**config.mk**
```make
export PLATFORM = ihp-sg13g2
export DESIGN_NAME = enemy_hit_detector
export DESIGN_NICKNAME = d
export VERILOG_FILES = /design/src/rtl/defender_pkg.sv /design/src/rtl/enemy_slot.sv /design/src/rtl/enemy_hit_detector.sv
export SDC_FILE = /design/constraint.sdc
export NUM_CORES = 1
export LEC_CHECK = 0
export BUFFER_PORTS_ARGS = -buffer_cell sg13g2_buf_2
export CAP_MARGIN = 20
export CORE_ASPECT_RATIO = 0.7
export CORE_MARGIN = 20
export CORE_UTILIZATION = 60
export DETAILED_ROUTE_END_ITERATION = 16
export PLACE_DENSITY = 0.88
export REMOVE_ABC_BUFFERS = 1
export SLEW_MARGIN = 30
export SYNTH_ARGS = -nofsm -noshare
export SYNTH_HDL_FRONTEND = slang
export SYNTH_HIERARCHICAL = 1
export SYNTH_SLANG_ARGS = --single-unit
```
**constraint.sdc**
```tcl
create_clock -name clk -period 3.7 [get_ports clk]
set_input_delay 0.74 -clock clk [delete_from_list [all_inputs] [get_ports clk]]
set_output_delay 0.74 -clock clk [all_outputs]
set_load 0.02 [all_outputs]
```
**src/rtl/defender_pkg.sv**
```systemverilog
// Shared screen and hitbox constants for the defender game datapath.
//
// Contents:
//   SPAWN_X           x coordinate where enemies enter the screen
//   Y_MIN / Y_MAX     vertical band enemies may occupy
//   *_PX              default hitbox sizes in pixels
//   slot_state_t      per-slot enemy state (also exported as debug state)
//   spawn_y()         respawn row from the LFSR value plus a collision offset
package defender_pkg;

    localparam logic [9:0]  SPAWN_X     = 10'd774;
    localparam int unsigned Y_MIN       = 32;
    localparam int unsigned Y_MAX       = 415;
    localparam int unsigned Y_SPAN      = Y_MAX - Y_MIN + 1;

    localparam int unsigned ENEMY_W_PX  = 16;
    localparam int unsigned ENEMY_H_PX  = 16;
    localparam int unsigned BULLET_W_PX = 4;
    localparam int unsigned BULLET_H_PX = 2;

    typedef enum logic {
        SLOT_DEAD  = 1'b0,
        SLOT_ALIVE = 1'b1
    } slot_state_t;

    // Row for a respawning slot. The LFSR picks a base offset 0..383 inside
    // the band; slots respawning in the same cycle are pushed 16 rows apart
    // (rank = number of lower slots respawning now), wrapping inside the band.
    function automatic logic [9:0] spawn_y(input logic [15:0] lfsr,
                                           input int unsigned rank);
        int unsigned off;
        off = {24'd0, lfsr[7:0]} + (lfsr[8] ? 32'd128 : 32'd0) + 32'd16 * rank;
        return 10'(Y_MIN + (off % Y_SPAN));
    endfunction

endpackage

```
**src/rtl/enemy_slot.sv**
```systemverilog
// One enemy slot: ALIVE/DEAD state, position, respawn countdown and the
// bullet-vs-enemy overlap compare.
//
// Ports:
//   clk, reset      system clock, synchronous active-high reset
//   step_tick       one-cycle strobe: move one pixel left (or breach at x=0)
//   bullet_x/y      bullet top-left position
//   bullet_active   bullet in flight
//   kill            this slot was selected for a kill this cycle
//   respawn_y       row to use if the slot respawns this cycle
//   state           registered slot state (alive flag / debug view)
//   x, y            registered enemy position
//   overlap         combinational: alive and hitboxes overlap
//   breach_now      combinational: this cycle's step walks off x=0 (no kill)
//   respawn_due     combinational: the slot becomes ALIVE at this edge
module enemy_slot
    import defender_pkg::*;
#(
    parameter int          RESPAWN_DELAY = 100000,
    parameter int          ENEMY_W       = 16,
    parameter int          ENEMY_H       = 16,
    parameter int          BULLET_W      = 4,
    parameter int          BULLET_H      = 2,
    parameter logic [9:0]  INIT_X        = 10'd774,
    parameter logic [9:0]  INIT_Y        = 10'd64
) (
    input  logic        clk,
    input  logic        reset,
    input  logic        step_tick,
    input  logic [9:0]  bullet_x,
    input  logic [9:0]  bullet_y,
    input  logic        bullet_active,
    input  logic        kill,
    input  logic [9:0]  respawn_y,
    output slot_state_t state,
    output logic [9:0]  x,
    output logic [9:0]  y,
    output logic        overlap,
    output logic        breach_now,
    output logic        respawn_due
);

    localparam int CNT_W = (RESPAWN_DELAY > 0) ? $clog2(RESPAWN_DELAY + 1) : 1;
    localparam logic [CNT_W-1:0] DELAY_LD = CNT_W'(RESPAWN_DELAY);

    logic [CNT_W-1:0] respawn_cnt;

    // 11-bit compare so ex+ENEMY_W near the right edge cannot wrap.
    logic [10:0] bx, by, ex, ey;
    assign bx = {1'b0, bullet_x};
    assign by = {1'b0, bullet_y};
    assign ex = {1'b0, x};
    assign ey = {1'b0, y};

    assign overlap = (state == SLOT_ALIVE) && bullet_active &&
                     (bx < ex + 11'(ENEMY_W))  && (bx + 11'(BULLET_W) > ex) &&
                     (by < ey + 11'(ENEMY_H))  && (by + 11'(BULLET_H) > ey);

    // A kill on the same cycle wins, so no breach is reported for this slot.
    assign breach_now  = (state == SLOT_ALIVE) && step_tick && (x == 10'd0) && !kill;

    // The counter is loaded with the delay and the slot revives on the edge
    // where it would step down to zero.
    assign respawn_due = (state == SLOT_DEAD) && (respawn_cnt <= CNT_W'(1));

    always_ff @(posedge clk) begin
        if (reset) begin
            state       <= SLOT_ALIVE;
            x           <= INIT_X;
            y           <= INIT_Y;
            respawn_cnt <= '0;
        end else if (kill) begin
            state       <= SLOT_DEAD;
            respawn_cnt <= DELAY_LD;
        end else begin
            case (state)
                SLOT_ALIVE: begin
                    if (step_tick) begin
                        if (x == 10'd0) begin
                            state       <= SLOT_DEAD;
                            respawn_cnt <= DELAY_LD;
                        end else begin
                            x <= x - 10'd1;
                        end
                    end
                end
                SLOT_DEAD: begin
                    if (respawn_due) begin
                        state       <= SLOT_ALIVE;
                        x           <= SPAWN_X;
                        y           <= respawn_y;
                        respawn_cnt <= '0;
                    end else begin
                        respawn_cnt <= respawn_cnt - CNT_W'(1);
                    end
                end
                default: state <= SLOT_ALIVE;
            endcase
        end
    end

endmodule

```
**src/rtl/enemy_hit_detector.sv**
```systemverilog
// Enemy wave and bullet hit detection.
//
// Ports:
//   clk, reset       system clock, synchronous active-high reset
//   bullet_x/y       bullet top-left position (10 bits each)
//   bullet_active    bullet in flight
//   enemy_x/y        packed positions, slot i at bits [10i+9:10i]
//   enemy_alive      per-slot alive flag
//   hit_detected     one-cycle kill pulse, one cycle after the overlap
//   breach           one-cycle pulse when any enemy walks off x=0
//
// Bullet interface: bullet_active is a level held by the bullet stage for the
// whole flight. Each flight can score at most one kill: after a kill further
// kills are locked out until bullet_active is seen low, which ends the flight.
module enemy_hit_detector
    import defender_pkg::*;
#(
    parameter int NUM_ENEMIES   = 4,
    parameter int ENEMY_SPEED   = 60000,
    parameter int RESPAWN_DELAY = 100000,
    parameter int ENEMY_W       = ENEMY_W_PX,
    parameter int ENEMY_H       = ENEMY_H_PX,
    parameter int BULLET_W      = BULLET_W_PX,
    parameter int BULLET_H      = BULLET_H_PX
) (
    input  logic                      clk,
    input  logic                      reset,
    input  logic [9:0]                bullet_x,
    input  logic [9:0]                bullet_y,
    input  logic                      bullet_active,
    output logic [10*NUM_ENEMIES-1:0] enemy_x,
    output logic [10*NUM_ENEMIES-1:0] enemy_y,
    output logic [NUM_ENEMIES-1:0]    enemy_alive,
    output logic                      hit_detected,
    output logic                      breach
);

    localparam int          STEP_W    = (ENEMY_SPEED > 1) ? $clog2(ENEMY_SPEED) : 1;
    localparam logic [15:0] LFSR_SEED = 16'hACE1;

    logic [STEP_W-1:0]      step_cnt;
    logic                   step_tick;
    logic [15:0]            lfsr;
    logic                   lockout;

    logic [NUM_ENEMIES-1:0] overlap;
    logic [NUM_ENEMIES-1:0] breach_now;
    logic [NUM_ENEMIES-1:0] respawn_due;
    logic [NUM_ENEMIES-1:0] kill_vec;
    logic                   kill_taken;
    logic [9:0]             slot_spawn_y [NUM_ENEMIES];
    int unsigned            spawn_rank;

    assign step_tick = (step_cnt == STEP_W'(ENEMY_SPEED - 1));

    // Lowest-index overlapping slot takes the kill, unless the current flight
    // already scored one.
    always_comb begin
        kill_vec   = '0;
        kill_taken = 1'b0;
        for (int i = 0; i < NUM_ENEMIES; i++) begin
            if (overlap[i] && !lockout && !kill_taken) begin
                kill_vec[i] = 1'b1;
                kill_taken  = 1'b1;
            end
        end
    end

    // All slots share one LFSR value; each respawning slot is ranked by how
    // many lower slots respawn in the same cycle so their rows differ.
    always_comb begin
        spawn_rank = 0;
        for (int i = 0; i < NUM_ENEMIES; i++) begin
            slot_spawn_y[i] = spawn_y(lfsr, spawn_rank);
            if (respawn_due[i]) spawn_rank = spawn_rank + 1;
        end
    end

    for (genvar i = 0; i < NUM_ENEMIES; i++) begin : g_slot
        slot_state_t st;
        logic [9:0]  sx, sy;

        enemy_slot #(
            .RESPAWN_DELAY (RESPAWN_DELAY),
            .ENEMY_W       (ENEMY_W),
            .ENEMY_H       (ENEMY_H),
            .BULLET_W      (BULLET_W),
            .BULLET_H      (BULLET_H),
            .INIT_X        (10'(int'(SPAWN_X) - 160 * i)),
            .INIT_Y        (10'(64 + 96 * i))
        ) u_slot (
            .clk           (clk),
            .reset         (reset),
            .step_tick     (step_tick),
            .bullet_x      (bullet_x),
            .bullet_y      (bullet_y),
            .bullet_active (bullet_active),
            .kill          (kill_vec[i]),
            .respawn_y     (slot_spawn_y[i]),
            .state         (st),
            .x             (sx),
            .y             (sy),
            .overlap       (overlap[i]),
            .breach_now    (breach_now[i]),
            .respawn_due   (respawn_due[i])
        );

        assign enemy_alive[i]      = (st == SLOT_ALIVE);
        assign enemy_x[10*i +: 10] = sx;
        assign enemy_y[10*i +: 10] = sy;
    end

    always_ff @(posedge clk) begin
        if (reset) begin
            step_cnt     <= '0;
            lfsr         <= LFSR_SEED;
            lockout      <= 1'b0;
            hit_detected <= 1'b0;
            breach       <= 1'b0;
        end else begin
            step_cnt     <= step_tick ? '0 : step_cnt + STEP_W'(1);
            // Fibonacci LFSR, taps 16,14,13,11 (shift right, feedback into MSB).
            lfsr         <= {lfsr[0] ^ lfsr[2] ^ lfsr[3] ^ lfsr[5], lfsr[15:1]};
            hit_detected <= |kill_vec;
            breach       <= |breach_now;
            if (!bullet_active) lockout <= 1'b0;
            else if (|kill_vec) lockout <= 1'b1;
        end
    end

endmodule

```
==> impl_metrics.py <==
metrics = {
    "synth": {
        "avgSynthCellArea_um2": 12.91,
        "synthCells": 2088,
        "syn_area_mm2": 0.02695,
        "yosys_warnings": 7,
    },
    "global_route": {
        "grt_pass1_wl_um": 96700,
        "grt_overflow_total": 0,
        "grt_start_max_net_pins": 17,
        "grt_usage_pct": 12.29,
        "antenna_found_initial": 0,
        "grt_pass1_vias": 15213,
    },
    "critical_path": {
        "timing.rr.start": "g_slot[2].u_slot/x[4]",
        "worstPathArrival_ns": 3.64,
        "reg2reg_to": "g_slot[2].u_slot/respawn_cnt[10]",
        "worst_setup_path_end_kind": "flop",
        "cp_slowest_cell": "nor4_1",
        "cp-endpoint": "g_slot[2].u_slot/respawn_cnt[10]",
        "crit_chain": "buf_2 > buf_1 > nand4_1 > buf_1 > nor2_1 > xor2_1 > o21ai_1 > o21ai_1 > a21oi_1 > nor4_1 > inv_1 > nor4_1 > buf_1 > nor2_1 > nand3_1 > nand2_1 > a221oi_1",
        "required_ns": 3.93,
        "start_kind": "input pin",
        "slowest_delay_ns": 0.51,
        "critPathLaunch": "bullet_y[3]",
        "worst-r2r-cell-count": 14,
        "cpMostUsedCell": "buf_1",
        "cp_max_fo": 8,
        "timing.reg2reg.setup_slack_ns": 0.69,
        "criticalPathCategory": "input pin to flop",
    },
    "timing": {
        "setup_violations": 0,
        "timing.hold.ws_ns": 0.2641,
        "finalMaxSlewViolations": 0,
        "worst_pin_slew_ns": 0.6513,
        "rsz0062_at_grt": "false",
        "fmax_ghz": 0.2932,
        "period_share_pct": 92.19,
        "finalClockSkew_ns": 0.007799,
        "min_period_ns": 3.411,
        "finalHoldViolCount": 0,
        "setup_tns_ns": 0,
        "drv_fanout": 1,
        "slew_headroom_pct": 74.02,
    },
    "floorplanning": {
        "die_h_um": 217.3,
        "core_area_mm2": 0.04398,
        "tapCellCount": 0,
        "start_util_pct": 61.27,
        "die_area_mm2": 0.06374,
        "num_rows": 46,
        "ios": 109,
        "die_w_um": 293.3,
    },
    "clocking": {
        "ctsHoldBuffers": 0,
        "worstSkewPairLatency_ns": 0.38,
        "cts_resized": 0,
        "cts_tree": "built",
        "clkSlewWorstSetupHoldPaths_ns": 0.03,
        "post_cts.repair.setup_buffers": 0,
        "htree_levels": 5,
        "cts-root-buf": "buf_8",
        "cts_sinks": 187,
        "cts_buffers": 49,
        "cts_buffer_depth": 3,
    },
    "hold_path": {
        "min_path_type": "flop to flop",
    },
    "place": {
        "gp_congestion": 0.5090,
        "dp_hpwl_um": 47630,
        "io_buffers": 108,
    },
    "status": {
        "violations": "fanout limit",
        "status": "finished, violations left",
    },
    "cells_and_area": {
        "areaGrowthSynthToFinish_pct": 13.16,
        "nets": 2448,
        "multi_input_area_mm2": 0.01561,
        "diodes": 0,
        "nFillCells": 2196,
        "register_area_mm2": 0.009161,
        "layout-drive-gt1-share_pct": 8.196,
    },
    "routing": {
        "drtIter0Drc": 1258,
        "drt-pass1-iter-count": 5,
        "wl_metal3_um": 28440,
        "vias_per_cell": 6.523,
        "num_vias": 15838,
        "wirelength_um": 60990,
        "drc": 0,
        "wl_per_cell_um": 25.12,
        "ant_nets": 0,
        "routed-wl-metal4_um": 3165,
        "detail_route.wirelength.metal2_um": 29240,
    },
    "run": {
        "max_cap_viol_count": 0,
    },
    "power_and_ir_drop": {
        "p_leak_uw": 0.9983,
        "irDropWorstVdd_uv": 6152,
        "powerDensity_mw_per_mm2": 168.3,
    },
}
## power breakdown
| group | internal, µW | switching [µW] |
|---|---|---|
| logic | 151 | 273 |
| registers | 2720 | 20.6 |
| clock network | 1290 | 677 |
## metal layers
metal / vias up / global-route usage [%] / share of wire [%]
Metal5: - / 0 / 0.24
Metal4: 18 / 0.2614 / 5.2
Metal3: 683 / 20.64 / 47
Metal2: 7290 / 29.07 / 48
Metal1: 7847 / - / -
## worst min-delay path by stage
stage             start  slack (ns)  cells past startpoint       end
2_1_floorplan  lfsr[13]        0.24                      1  lfsr[12]
3_3_place_gp    lfsr[9]        0.26                      1   lfsr[8]
3_5_place_dp    lfsr[9]        0.26                      1   lfsr[8]
4_1_cts         lfsr[9]        0.26                      1   lfsr[8]
5_1_grt         lfsr[9]        0.27                      1   lfsr[8]
6_report       lfsr[10]        0.26                      1   lfsr[9]
## cell usage in the layout, fill, tap and decap left out, types with 2 or more instances in the layout
master    count
nand2_1     211
or2_1        37
and3_1       13
o21ai_1     196
nor3_2        2
xnor2_1      43
buf_8        33
a22oi_1      42
buf_2       114
and2_1       41
or3_1        10
nor2_1      184
nand3_1      71
nor3_1       73
nor2_2       12
buf_16       16
nor4_2       12
tielo         4
a21o_1       44
a21oi_1     213
nor4_1       27
xor2_1       30
nor2b_1      84
nand3b_1     16
and4_2        2
nand4_1      41
a221oi_1     64
and4_1       16
nand2b_1    101
inv_1       111
a21oi_2       3
tiehi       187
or4_1        10
mux2_1       10
buf_1       163
dfrbpq_1    187
## worst max-delay path: cells and delay by family
family	cells	cell delay [ns]
buf+inv	5	0.67
simple gates	7	1.56
xor+xnor	1	0.15
compound gates	4	0.50
## metrics by stage
step / total power (µW) / util, % / worst slack (ns) / cell area (µm²) / instances
after detailed placement: 3171 / 65.85 / 0.04971 / 28960 / 2374
final: 5133 / 69.33 / 0.2890 / 30490 / 2428
after CTS: 5122 / 69.33 / 0.3874 / 30490 / 2428
after global placement: 3154 / 65.85 / 0.1157 / 28960 / 2374
after global routing: 5276 / 69.33 / 0.1587 / 30490 / 2428
after floorplan: 3013 / - / 0.7636 / 26750 / 2097
## area by class of cell
| cell class | instances | area share, % |
|---|---|---|
| inverter | 107 | 1.916 |
| tie | 191 | 4.546 |
| clock inverter | 5 | 0.08925 |
| clock buffer | 49 | 4.932 |
| timing repair buffer | 277 | 7.271 |
| sequential | 187 | 30.04 |
| multi-input combinational | 1612 | 51.20 |
## registers in the layout, indices dropped and copies added (netlist names), 4 cells and up
| name | cells |
|---|---|
| g_slot.u_slot/state | 4 |
| g_slot.u_slot/y | 40 |
| lfsr | 16 |
| g_slot.u_slot/respawn_cnt | 68 |
| g_slot.u_slot/x | 40 |
| step_cnt | 16 |
(Power assumes the default switching activity.)
